===== src/rtl/sdm_decim_comb_if.sv =====
// Output stream of the decimating comb: sample data with a valid/ready handshake.
interface sdm_decim_comb_if #(
  parameter int unsigned WIDTH = 16
);
  logic [WIDTH-1:0] o_data;
  logic             o_valid;
  logic             i_ready;

  modport master (output o_data, output o_valid, input i_ready);
  modport slave  (input o_data, input o_valid, output i_ready);
endinterface


===== src/rtl/sdm_decim_comb.sv =====
// First-order (optionally second-order) decimating comb behind the iCESDM up/down counter,
// with a 2-entry output buffer. Define SDM_COMB_SECOND_STAGE_EN to add the second comb.
module sdm_decim_comb #(
  parameter int unsigned WIDTH      = 16,
  parameter int unsigned DECIM_LOG2 = 6
) (
  input  logic                 i_clk,
  input  logic                 i_rst,
  input  logic                 i_en,
  input  logic [WIDTH-1:0]     i_count,
  output logic                 o_overrun,
  sdm_decim_comb_if.master     m_out
);

  if (DECIM_LOG2 < 1 || DECIM_LOG2 + 3 > WIDTH) begin : g_param_check
    $error("sdm_decim_comb: DECIM_LOG2 must be in 1..WIDTH-3");
  end

  typedef enum logic [1:0] {
    PRIME0 = 2'd0,
    PRIME1 = 2'd1,
    RUN    = 2'd2
  } state_t;

`ifdef SDM_COMB_SECOND_STAGE_EN
  localparam state_t AFTER_PRIME0 = PRIME1;
`else
  localparam state_t AFTER_PRIME0 = RUN;
`endif

  logic [DECIM_LOG2-1:0] phase_q;
  logic [WIDTH-1:0]      prev1_q;
  logic [WIDTH-1:0]      diff1_c;
  logic [WIDTH-1:0]      result_c;
  logic                  strobe_c;
  logic                  push_c;
  logic                  pop_c;
  state_t                state_q, state_d;

  logic [WIDTH-1:0]      head_q, tail_q;
  logic                  head_vld_q, tail_vld_q;
  logic                  overrun_q;

  assign strobe_c = i_en & (&phase_q);
  assign diff1_c  = i_count - prev1_q;
  assign pop_c    = head_vld_q & m_out.i_ready;

  // Decimation phase: one strobe every 2^DECIM_LOG2 enabled cycles.
  always_ff @(posedge i_clk) begin
    if (i_rst) begin
      phase_q <= '0;
    end else if (i_en) begin
      phase_q <= phase_q + DECIM_LOG2'(1);
    end
  end

  // Previous integrator sample; modular subtraction makes counter wrap transparent.
  always_ff @(posedge i_clk) begin
    if (i_rst) begin
      prev1_q <= '0;
    end else if (strobe_c) begin
      prev1_q <= i_count;
    end
  end

`ifdef SDM_COMB_SECOND_STAGE_EN
  logic [WIDTH-1:0] prev2_q;
  logic             load_prev2_c;

  assign load_prev2_c = strobe_c & (state_q != PRIME0);
  assign result_c     = diff1_c - prev2_q;

  always_ff @(posedge i_clk) begin
    if (i_rst) begin
      prev2_q <= '0;
    end else if (load_prev2_c) begin
      prev2_q <= diff1_c;
    end
  end
`else
  assign result_c = diff1_c;
`endif

  // Priming state register.
  always_ff @(posedge i_clk) begin
    if (i_rst) begin
      state_q <= PRIME0;
    end else begin
      state_q <= state_d;
    end
  end

  // Priming sequence: history registers must be filled before results are meaningful.
  always_comb begin
    state_d = state_q;
    push_c  = 1'b0;
    if (strobe_c) begin
      case (state_q)
        PRIME0:  state_d = AFTER_PRIME0;
        PRIME1:  state_d = RUN;
        RUN:     push_c  = 1'b1;
        default: state_d = PRIME0;
      endcase
    end
  end

  // Two-entry buffer: head drives o_data directly, tail holds the second sample.
  always_ff @(posedge i_clk) begin
    if (i_rst) begin
      head_q     <= '0;
      tail_q     <= '0;
      head_vld_q <= 1'b0;
      tail_vld_q <= 1'b0;
      overrun_q  <= 1'b0;
    end else if (!head_vld_q) begin
      if (push_c) begin
        head_q     <= result_c;
        head_vld_q <= 1'b1;
      end
    end else if (!tail_vld_q) begin
      if (push_c && pop_c) begin
        head_q <= result_c;
      end else if (push_c) begin
        tail_q     <= result_c;
        tail_vld_q <= 1'b1;
      end else if (pop_c) begin
        head_vld_q <= 1'b0;
      end
    end else begin
      if (pop_c) begin
        head_q <= tail_q;
        if (push_c) begin
          tail_q <= result_c;
        end else begin
          tail_vld_q <= 1'b0;
        end
      end else if (push_c) begin
        // Full with no drain this cycle: drop the new sample and flag it until reset.
        overrun_q <= 1'b1;
      end
    end
  end

  assign m_out.o_data  = head_q;
  assign m_out.o_valid = head_vld_q;
  assign o_overrun     = overrun_q;

endmodule


===== src/flat_wrapper.sv =====
// flat-port wrapper written by rule: the top's interface ports become plain ports
module sdm_decim_comb_flat 
#(
  parameter int unsigned WIDTH      = 16,
  parameter int unsigned DECIM_LOG2 = 6
)
  (i_clk, i_rst, i_en, i_count, o_overrun, m_out_o_data, m_out_o_valid, m_out_i_ready);
  sdm_decim_comb_if #(.WIDTH(WIDTH)) m_out_i ();
  input  logic i_clk;
  input  logic i_rst;
  input  logic i_en;
  input  logic [WIDTH-1:0] i_count;
  output logic o_overrun;
  output wire logic [$bits(m_out_i.o_data)-1:0] m_out_o_data;
  output wire logic [$bits(m_out_i.o_valid)-1:0] m_out_o_valid;
  input wire logic [$bits(m_out_i.i_ready)-1:0] m_out_i_ready;
  assign m_out_o_data = m_out_i.o_data;
  assign m_out_o_valid = m_out_i.o_valid;
  assign m_out_i.i_ready = m_out_i_ready;
  sdm_decim_comb #(.WIDTH(WIDTH), .DECIM_LOG2(DECIM_LOG2)) u_core (.i_clk(i_clk), .i_rst(i_rst), .i_en(i_en), .i_count(i_count), .o_overrun(o_overrun), .m_out(m_out_i));
endmodule

===== config.mk =====
export PLATFORM = asap7
export DESIGN_NAME = sdm_decim_comb_flat
export DESIGN_NICKNAME = d
export VERILOG_FILES = /design/src/rtl/sdm_decim_comb_if.sv /design/src/rtl/sdm_decim_comb.sv /design/src/flat_wrapper.sv
export SDC_FILE = /design/constraint.sdc
export NUM_CORES = 1
export LEC_CHECK = 0
export ABC_AREA = 1
export ABC_CLOCK_PERIOD_IN_PS = 1215
export BUFFER_PORTS_ARGS = -buffer_cell BUFx2_ASAP7_75t_R
export CORE_MARGIN = 0.5
export CORE_UTILIZATION = 49
export CORNER = WC
export CTS_CLUSTER_SIZE = 30
export DETAILED_ROUTE_END_ITERATION = 7
export PLACE_DENSITY = 0.69
export SYNTH_ARGS = -nofsm -noshare
export SYNTH_HDL_FRONTEND = slang
export SYNTH_SLANG_ARGS = --single-unit

===== constraint.sdc =====
# times in ps, capacitances in fF
create_clock -name i_clk -period 1215 [get_ports i_clk]
set_input_delay 364.5 -clock i_clk [delete_from_list [all_inputs] [get_ports i_clk]]
set_output_delay 364.5 -clock i_clk [all_outputs]
set_load 2 [all_outputs]

# ---- Word-level counts from Yosys, hierarchy flattened
# Cells that the tools add are included.
dict set report op_classes {
  n_addsub 2
  mul 0
  n_div 0
  order_cmp 0
  n_eq_ne 6
  n_shift 0
  muxes 21
  bitwise 4
  reduce_logical 9
}
# cell count
set op_table {}
lappend op_table {{$mux W16} 9}
lappend op_table {{$sub A16 B16 Y16} 1}
lappend op_table {{$mux W1} 11}
lappend op_table {{$add A6 B1 Y6 const B} 1}
lappend op_table {{$reduce_and A3 Y1} 2}
lappend op_table {{$reduce_and A6 Y1} 1}
lappend op_table {{$ne A2 B1 Y1 const B} 2}
lappend op_table {{$pmux W2 S2} 1}
lappend op_table {{$reduce_and A4 Y1} 1}
lappend op_table {{$ne A3 B2 Y1 const B} 1}
lappend op_table {{$ne A3 B3 Y1 const B} 1}
lappend op_table {{$and A1 B1 Y1} 2}
lappend op_table {{$eq A2 B1 Y1 const B} 1}
lappend op_table {{$eq A2 B2 Y1 const B} 1}
lappend op_table {{$logic_not A2 Y1} 1}
lappend op_table {{$not A1 Y1} 2}
lappend op_table {{$reduce_and A2 Y1} 1}
lappend op_table {{$reduce_bool A2 Y1} 1}
lappend op_table {{$reduce_or A2 Y1} 1}
lappend op_table {{$logic_and A1 B1 Y1} 1}
dict set report word_totals {
  reg_bits 59
  latchBits 0
  mem_bits_rw 0
  rom_bits 0
  input_bits 20
  out_inout_bits 18
  mem_count 0
}

# ---- Depth between registers and ports, before layout
# Gate-level depths: netlist of the first run.
dict set report logic_depth {
  depth_word 7
  depth_mapped 10
}

# ---- Least setup slack after synthesis of the first run
# No wires, ideal clock.
dict set report synth_path {
  path_type {input to register}
  start {in i_count[0]}
  end {reg u_core.tail_q[8]}
  arrival_time_ps 639.5
  slack_ps 546.4
  stages 8
  cell_sequence {NOR2x1 -> FAx1 -> NAND3x1 -> NAND2x1 -> AO21x1 -> XOR2x2 -> NOR2x1 -> NOR2x1}
}
dict set report synth_between {
  elab_chain_cells 4
}
# item line
set synth_rtl {}
lappend synth_rtl {{from (decl)} flat_wrapper.sv:12} ;# input logic [WIDTH-1:0] i_count;
lappend synth_rtl {{$sub A16 B16 Y16 (*)} sdm_decim_comb.sv:45} ;# assign diff1_c = i_count - prev1_q;
lappend synth_rtl {{$mux W16 (*)} {sdm_decim_comb.sv:123, sdm_decim_comb.sv:132}}
lappend synth_rtl {{$mux W16, on equally long branches} {sdm_decim_comb.sv:121, sdm_decim_comb.sv:130}}
lappend synth_rtl {{$mux W16 (*)} sdm_decim_comb.sv:120} ;# end else if (!tail_vld_q) begin
lappend synth_rtl {{to (signal assigned)} sdm_decim_comb.sv:124} ;# tail_q <= result_c;
lappend synth_rtl {{to (signal assigned)} sdm_decim_comb.sv:133} ;# tail_q <= result_c;
lappend synth_rtl {{to (decl)} sdm_decim_comb.sv:40} ;# logic [WIDTH-1:0] head_q, tail_q;
# Mark *: on every way between the ends. The rest lies on a longest branch, timed or not. The select of a mux whose other input is x is not followed.
# A chain may end at the register's enable or synchronous reset.

# ---- Worst setup path after layout of the first run
dict set report layout_path {
  start {in i_en}
  end {reg u_core.tail_q[9]}
}
dict set report layout_between {
  elab_chain_cells 5
}
# item line
set layout_rtl {}
lappend layout_rtl {{from (decl)} flat_wrapper.sv:11} ;# input logic i_en;
lappend layout_rtl {{$and A1 B1 Y1 (*)} sdm_decim_comb.sv:44} ;# assign strobe_c = i_en & (&phase_q);
lappend layout_rtl {{$mux W1 (*)} sdm_decim_comb.sv:97} ;# if (strobe_c) begin
lappend layout_rtl {{$logic_and A1 B1 Y1 / $mux W16 (equally long branches)} n/a}
lappend layout_rtl {{$ne A2 B1 Y1 (no line) (tied with other cells)} n/a}
lappend layout_rtl {{$reduce_and A3 Y1 (no line) / $mux W16 (equally long branches)} n/a}
# Marked as above.

==> results of run 1 <==
[cell families after synthesis]
family,Yosys count,synth area share (%)
fa+ha+maj,1,0.339
buf+inv,91,9.75
simple gates,155,24.4
flops,58,28.1
compound gates,149,29.4
xor+xnor,30,8.01
[final cells by class]
type | instances | area, sq um
clock buffers | 12 | 1.31
clock inverters | 2 | 0.146
fillers | 655 | 55.2
inverters | 58 | 2.71
multi-input cells | 335 | 37.5
flip-flops and latches | 58 | 16.9
well taps | 80 | 2.33
repair buffers | 40 | 2.92
[worst max-delay path: cells and delay by family]
kind                   cells  cell delay (ps)
AND/OR/NAND/NOR            4              223
buffers and inverters      2              149
[final timing paths]
path | from | to | slack, ps | depth (start not counted)
worst min-delay path | u_core.tail_q[1] | u_core.tail_q[1] | 86 | 1
worst max register to register | u_core.phase_q[0] | u_core.tail_q[9] | 670 | 8
worst min register to register | u_core.tail_q[1] | u_core.tail_q[1] | 86 | 1
worst max-delay path | i_en | u_core.tail_q[9] | 535 | 6
[per-layer routing]
layer / wire length, um / vias up
M7: 0 / -
M6: 0 / 0
M5: 22 / 0
M4: 44 / 26
M3: 413 / 106
M2: 417 / 1991
M1: - / 1592
[power groups by stage]
stage | sequential (mW) | clock [mW] | combinational (mW)
after floorplan | 0.0465 | 0 | 0.0114
after global placement | 0.0465 | 0 | 0.0140
after detailed placement | 0.0465 | 0 | 0.0141
after CTS | 0.0448 | 0.0320 | 0.0141
after global routing | 0.0448 | 0.0336 | 0.0148
final | 0.0448 | 0.0314 | 0.0140
[synthesized netlist by cell type (5+ instances only)]
cell type,number
AND3x1,6
AOI211x1,14
XNOR2x2,11
NAND2x1,59
XOR2x2,18
INVx1,52
NOR2x2,5
AND2x2,16
NOR2x1,52
OA211x2,16
AO21x1,11
BUFx6f,6
DFFHQNx1,58
BUFx2,20
OAI21x1,39
OR3x1,7
AOI21x1,53
OA21x2,14
[sequential cells by signal, indices dropped and copies added (netlist names)]
| name | count |
|---|---|
| u_core.m_out.o_data | 16 |
| u_core.o_overrun | 1 |
| u_core.phase_q | 6 |
| u_core.tail_vld_q | 1 |
| u_core.tail_q | 16 |
| u_core.m_out.o_valid | 1 |
| u_core.state_q | 1 |
| u_core.prev1_q | 16 |
[cell usage in the layout, fill, tap and decap left out, types with 2 or more instances in the layout]
master	instances
DFFHQNx1	58
INVx2	4
INVx4	2
OA21x2	14
NAND2x1	59
OA211x2	16
OAI21x1	39
AOI211x1	14
NOR2x2	5
OR3x1	7
AND2x4	2
NOR2x1	52
AOI21x1	53
NAND3x1	2
BUFx4	9
XOR2x2	18
AND2x2	16
XNOR2x2	11
AND3x1	6
INVx1	51
INVx3	3
BUFx2	41
AO21x1	11
NAND2x2	2
==> flow_summary.ini, run 1 <==
[power_and_ir_drop]
p_switching_uw = 24.3
finalPower_uw = 90.2
seq_power_share_pct = 49.7
power_frac_clock_pct = 34.8
switching_share_pct = 26.9
internal-power_uw = 65.2
leakagePower_nw = 750
powerDensity_mw_per_mm2 = 1410
peakVddDrop_v = 0.000690
comb_power_share_pct = 15.5

[yosys]
synth_nets = 505
synth_ff_type = DFFHQNx1
synth_area_sq_um = 60.3
netlist_instances = 484
synth.distinct_cells = 35
yosysWarnings = 1
postSynth.asyncResetShare_pct = 0
netlist.area_leader.share_pct = 28.1
synth_area_leaders = DFFHQNx1 (28%), AOI21x1 (10%), NAND2x1 (8.6%), NOR2x1 (7.5%), OAI21x1 (7.5%)
synth-seq-cells = 58
yosysTopAreaCell = DFFHQNx1
ys_seq_area_share_pct = 28.1
syn_avg_cell_area_sq_um = 0.125

[route]
wire_per_inst_um = 1.53
via_per_inst = 6.35
ant_nets = 0
first_pass_iters = 2
vias = 3715
drc_errors = 0
drt_iter0_drc = 58
drt_wl_total_um = 897

[critical_path]
slowest_stage = OR3x1
critical_path.max_fanout = 34
cp_data_arrival_time_ps = 746
worstPathCellList = BUFx2, NAND2x2, BUFx2, OR3x1, NOR3x1, NOR2x1
path_common_cell = BUFx2
crit_required_ps = 1280
slowest_delay_ps = 120
cp-end-kind = register
crit_type = input port to register
start_kind = input port

[sta]
hold_ws_ps = 86.4
max_freq_ghz = 1.47
hold_viol = 0
relSlewSlack_pct = 29.6
fin_crit_sh_pct = 56.0
worst_pin_slew_ps = 225
rsz0062_at_grt = no
skew_ps = 6.03
slew_viol_final = 0
fin_setup_tns_ps = 0
worst_slack_ps = 535
report.final.setup_viol = 0
finalCriticalPeriod_ps = 680

[place]
place_area_sq_um = 62.3
dp_cells = 571
routabilityCongestion = 0.529
port-buffer-count = 37
dp_slack_ps = 441
place_hpwl_um = 713

[layout]
layout.cells.non_filler = 585
final_layout_size_suffix_gt1_share_pct = 29.3
area_delta_synth_final_pct = 5.88
final_cell_area_sq_um = 63.8
fin_util_pct = 53.6
antenna_cells = 0
nets = 523

[floorplan]
die_h_um = 12.1
boundaryPins = 38
row_count = 40
die_x_um = 12.1
start_util_pct = 50.6
die_area_sq_um = 146
core-area_sq_um = 119

[global_route]
grt_pass1_wl_mm = 1.54
track_usage_pct = 8.14
grt_util_m3_pct = 14.7
top_usage_layer = M2
grt_overflow_total = 0
use_m2_pct = 20.4
grt_pass1_vias = 3443
m4_usage_pct = 2.03
grt_max_degree = 35

[clock_tree]
cts_tree = done
holdBufCountCts = 0
cts_sinks = 58
cts_resized = 0
cts_setup_buffers = 0
clk_latency_ps = 90
h-tree-depth = 3
cts_root_buf = BUFx4
clk_pin_slew_ps = 31
cts-buffers-inserted = 9
cts.path.max_buffers = 2

[hold_path]
min_path_type = register to register

[outcome]
status = completed

[flow_run]
maxCapViolations = 0
No activity file was read; power rests on OpenSTA's default activity.
==> inputs of run 2 (changes only) <==
--- a/config.mk
+++ b/config.mk
@@ -6,14 +6,14 @@
 export NUM_CORES = 1
 export LEC_CHECK = 0
 export ABC_AREA = 1
-export ABC_CLOCK_PERIOD_IN_PS = 1215
+export ABC_CLOCK_PERIOD_IN_PS = 580
 export BUFFER_PORTS_ARGS = -buffer_cell BUFx2_ASAP7_75t_R
 export CORE_MARGIN = 0.5
 export CORE_UTILIZATION = 49
 export CORNER = WC
 export CTS_CLUSTER_SIZE = 30
 export DETAILED_ROUTE_END_ITERATION = 7
-export PLACE_DENSITY = 0.69
+export PLACE_DENSITY = 0.72
 export SYNTH_ARGS = -nofsm -noshare
 export SYNTH_HDL_FRONTEND = slang
 export SYNTH_SLANG_ARGS = --single-unit
==> constraint.sdc (replaced) <==
# times in ps, capacitances in fF
create_clock -name i_clk -period 580 [get_ports i_clk]
set_input_delay 174 -clock i_clk [delete_from_list [all_inputs] [get_ports i_clk]]
set_output_delay 174 -clock i_clk [all_outputs]
set_load 2 [all_outputs]
==> flow_summary.ini, run 2 (synthesis gave the netlist of run 1 again) <==
[sta]
fin_setup_tns_ps = 0
fin_crit_sh_pct = 82.0
worst_slack_ps = 105
worst_pin_slew_ps = 180
finalCriticalPeriod_ps = 475
skew_ps = 6.27
report.final.setup_viol = 0
slew_viol_final = 0
relSlewSlack_pct = 43.6
hold_viol = 0
hold_ws_ps = 84.8
rsz0062_at_grt = no
max_freq_ghz = 2.10

[route]
drc_errors = 0
first_pass_iters = 3
highest_layer = M5
wl_m4_um = 45
via_per_inst = 6.45
wire_per_inst_um = 1.57
vias = 3803
ant_nets = 0
drt-m2-wl_um = 426
drt_iter0_drc = 59
m3_length_um = 438
drt_wl_total_um = 929

[global_route]
track_usage_pct = 8.37
grt_pass1_wl_mm = 1.60
grt_max_degree = 33
grt_pass1_vias = 3519
grt_overflow_total = 0

[hold_path]
min_path_type = register to register
min_path_cells = 1
min_from = u_core.tail_q[1]
min_to = u_core.tail_q[1]

[power_and_ir_drop]
leakagePower_nw = 759
finalPower_uw = 189
powerDensity_mw_per_mm2 = 2950
peakVddDrop_v = 0.00164

[clock_tree]
cts.path.max_buffers = 2
holdBufCountCts = 0
cts_tree = done
cts_setup_buffers = 0
cts-buffers-inserted = 9
cts_resized = 0
h-tree-depth = 3
clk_latency_ps = 91
clk_pin_slew_ps = 34
cts_root_buf = BUFx4
cts_sinks = 58

[critical_path]
ff2ff_path_depth = 6
cp_data_arrival_time_ps = 543
crit_type = register to register
reg2reg_slack_ps = 105
crit_required_ps = 647
reg2reg_to = u_core.tail_q[9]
start_kind = register
critical_path.max_fanout = 13
cp-end-kind = register
r2r-start = u_core.tail_vld_q

[floorplan]
row_count = 40
boundaryPins = 38
core-area_sq_um = 119
start_util_pct = 50.6
die_h_um = 12.1
die_area_sq_um = 146
die_x_um = 12.1

[layout]
final_cell_area_sq_um = 64.2
final_layout_size_suffix_gt1_share_pct = 30.0
final_cell_mix = NAND2x1 (59), DFFHQNx1 (58), AOI21x1 (53)
fin_util_pct = 54.0
nets = 526
layout.cells.non_filler = 590
area_delta_synth_final_pct = 6.53
antenna_cells = 0
final_common_cell = NAND2x1

[place]
place_area_sq_um = 62.7
dp_cells = 574
port-buffer-count = 37
routabilityCongestion = 0.533
dp_slack_ps = 42.3
place_hpwl_um = 738

[outcome]
status = completed

[flow_run]
maxCapViolations = 0
run 2: changes by cell type in the layout (fill, tap and decap cells not counted), sizes merged:
cell / delta
INV: +4
BUF: +1
run 2: layer usage:
metal  vias to the layer above  track usage [%]
M7                           -                0
M6                           0                0
M5                           0             2.68
M4                          25             1.87
M3                         121             15.1
M2                        2057             21.7
M1                        1600                -
run 2: final cells by class:
| type | count | area, sq um |
|---|---|---|
| fill | 646 | 54.8 |
| multi-input combinational | 335 | 37.5 |
| sequential | 58 | 16.9 |
| timing repair buffer | 43 | 3.24 |
| inverter | 58 | 2.71 |
| tap | 80 | 2.33 |
| clock buffer | 10 | 1.04 |
| clock inverter | 6 | 0.496 |
run 2: power by group:
group	switching, mW	internal [mW]
Sequential	0.000258	0.0931
Combinational	0.0172	0.0112
Clock	0.0382	0.0282
Total	0.0557	0.133
run 2: worst max-delay path by stage:
| stage | from | to | slack (ps) |
|---|---|---|---|
| finish | u_core.tail_vld_q | u_core.tail_q[9] | 105 |
| global route | u_core.tail_vld_q | u_core.tail_q[9] | 88 |
| CTS | u_core.tail_vld_q | u_core.tail_q[9] | 108 |
| detailed placement | i_count[0] | u_core.tail_q[8] | 42 |
| global placement | i_count[0] | u_core.tail_q[8] | 45 |
| floorplan | i_count[0] | u_core.tail_q[8] | 102 |
run 2: worst max-delay path: stages, from the launching register on:
cell,delay (ps)
DFFHQNx1,134
INVx1,46
AO21x1,47
NAND2x1,31
OR3x1,104
NOR3x1,62
NOR2x1,22
==> inputs of run 3 (changes only) <==
--- a/config.mk
+++ b/config.mk
@@ -5,8 +5,8 @@
 export SDC_FILE = /design/constraint.sdc
 export NUM_CORES = 1
 export LEC_CHECK = 0
-export ABC_AREA = 1
-export ABC_CLOCK_PERIOD_IN_PS = 580
+export ABC_AREA = 0
+export ABC_CLOCK_PERIOD_IN_PS = 430
 export BUFFER_PORTS_ARGS = -buffer_cell BUFx2_ASAP7_75t_R
 export CORE_MARGIN = 0.5
 export CORE_UTILIZATION = 49
==> constraint.sdc (replaced) <==
# times in ps, capacitances in fF
create_clock -name i_clk -period 430 [get_ports i_clk]
set_input_delay 129 -clock i_clk [delete_from_list [all_inputs] [get_ports i_clk]]
set_output_delay 129 -clock i_clk [all_outputs]
set_load 2 [all_outputs]
==> flow_summary.ini, run 3 <==
[critical_path]
ff2ff_path_depth = 9
crit_type = register to register
critical_path.max_fanout = 3
start_kind = register
critPathTopFamily = compound AO/OA/AOI/OAI gates
cp_data_arrival_time_ps = 575
slowest_stage = DFFHQNx1
cp_num_buf_inv = 0
slowest_delay_ps = 103
path_common_cell = MAJx2
cp.depth = 9
crit_required_ps = 521
worstPathCellList = NOR2x2, FAx1, MAJx2, MAJx2, AO221x1, AOI21x1, OA21x2, XNOR2x2, OA211x2
cp-end-kind = register

[route]
ant_nets = 0
via_per_inst = 6.58
first_pass_iters = 3
drt_iter0_drc = 95
highest_layer = M5
wire_per_inst_um = 1.64
drt_wl_total_um = 890
drt-m2-wl_um = 392
drc_errors = 0
vias = 3577
wl_m4_um = 46
m3_length_um = 431

[clock_tree]
cts_sinks = 58
cts_tree = done
h-tree-depth = 3
clk_pin_slew_ps = 49
clk_latency_ps = 94
cts-buffers-inserted = 9
cts.path.max_buffers = 2
holdBufCountCts = 0
cts_root_buf = BUFx2

[power_and_ir_drop]
seq_power_share_pct = 47.9
finalPower_uw = 262
comb_power_share_pct = 12.3
peakVddDrop_v = 0.00259
p_switching_uw = 62.5
internal-power_uw = 198
leakagePower_nw = 830
powerDensity_mw_per_mm2 = 4320
switching_share_pct = 23.9
power_frac_clock_pct = 39.8

[place]
routabilityCongestion = 0.535
dp_slack_ps = -118
place_hpwl_um = 661
port-buffer-count = 37
dp_cells = 520
place_area_sq_um = 57.7

[floorplan]
die_x_um = 11.3
core-area_sq_um = 102
row_count = 37
die_area_sq_um = 127
die_h_um = 11.3
start_util_pct = 50.7
boundaryPins = 38

[yosys]
synth.distinct_cells = 34
yosysWarnings = 1
synth-seq-cells = 58
synth_ff_type = DFFHQNx1
synth_commonest_cells = DFFHQNx1 (58), OA211x2 (52), NAND2x1 (46), BUFx2 (44), INVx1 (26)
yosysTopAreaCell = DFFHQNx1
netlist_instances = 399
syn_avg_cell_area_sq_um = 0.130
synth_nets = 420
synth_area_sq_um = 51.7
synth.most_common_cell = DFFHQNx1
postSynth.asyncResetShare_pct = 0
ys_seq_area_share_pct = 32.7
netlist.area_leader.share_pct = 32.7
synth_area_leaders = DFFHQNx1 (33%), OA211x2 (12%), NAND2x1 (7.8%), XOR2x2 (6.8%), BUFx2 (6.2%)

[layout]
final_cell_mix = BUFx2 (103), DFFHQNx1 (58), OA211x2 (52)
final_layout_size_suffix_gt1_share_pct = 55.7
antenna_cells = 0
final_cell_area_sq_um = 60.5
layout.cells.non_filler = 544
final_common_cell = BUFx2
fin_util_pct = 59.4
area_delta_synth_final_pct = 17.1
nets = 486

[sta]
worst_pin_slew_ps = 133
fin_crit_sh_pct = 112
finalCriticalPeriod_ps = 484
hold_viol = 0
skew_ps = 9.21
worst_slack_ps = -53.5
rsz0062_at_grt = yes
fin_setup_tns_ps = -801
report.final.setup_viol = 29
hold_ws_ps = 78.2
relSlewSlack_pct = 58.5
slew_viol_final = 0
max_freq_ghz = 2.07

[flow_run]
maxCapViolations = 0

[global_route]
track_usage_pct = 9.23
grt_pass1_wl_mm = 1.51
grt_pass1_vias = 3348
grt_max_degree = 44
grt_overflow_total = 0

[outcome]
status = finished, violations left
violations = setup timing

[hold_path]
min_path_cells = 1
min_path_type = register to register
[run 3: changes by cell type after synthesis, moves of 24 or more]
| cell | change |
|---|---|
| BUFx2 | +24 |
| AOI21x1 | -44 |
| NOR2x1 | -37 |
| OA211x2 | +36 |
| OAI21x1 | -37 |
| INVx1 | -26 |
[run 3: power groups by stage]
stage,logic [mW],clock network [mW],registers (mW)
finish,0.0322,0.104,0.125
global route,0.0338,0.110,0.125
CTS,0.0320,0.105,0.125
detailed placement,0.0319,0,0.131
global placement,0.0315,0,0.131
floorplan,0.0209,0,0.131
[run 3: cells by family after synthesis]
family / after synthesis / synth area share [%]
AOI/OAI and AO/OA: 107 / 25.2
xor gates and xnor gates: 31 / 9.62
adders and majority gates: 10 / 2.68
buffers and inverters: 84 / 11.1
DFF: 58 / 32.7
and+or+nand+nor: 109 / 18.8
[run 3: layout make-up]
type                    count  area, sq um
flip-flops and latches     58         16.9
well taps                  74         2.16
repair buffers            112         9.00
inverters                  27         1.33
clock buffers              14         1.69
fillers                   543         41.4
multi-input cells         257         29.3
clock inverters             2        0.146
[run 3: worst paths after layout]
check,slack [ps],to,start
worst max register to register,-54,u_core.tail_q[14],u_core.prev1_q[0]
worst max-delay path,-54,u_core.tail_q[14],u_core.prev1_q[0]
worst min-delay path,78,u_core.o_overrun,u_core.o_overrun
worst min register to register,78,u_core.o_overrun,u_core.o_overrun
[run 3: timing repair]
item | CTS | global route
setup buffers | 4 | 6
pin swaps | 13 | 8
endpoints found under the setup margin | 32 | 41
endpoints found under the hold margin | 0 | 0
gates resized for setup | 6 | 6
cloned | 0 | 0
[run 3: worst reg2reg max path: stages, from the launching register on]
cell      delay, ps
DFFHQNx1        103
NOR2x2           24
FAx1             32
MAJx2            48
MAJx2            42
AO221x1          57
AOI21x1          33
OA21x2           41
XNOR2x2          54
OA211x2          49
[run 3: per-layer routing]
layer / up-vias / track usage, %
M3: 116 / 17.7
M7: - / 0
M1: 1477 / -
M4: 27 / 1.71
M2: 1957 / 22.5
M6: 0 / 0
M5: 0 / 3.14
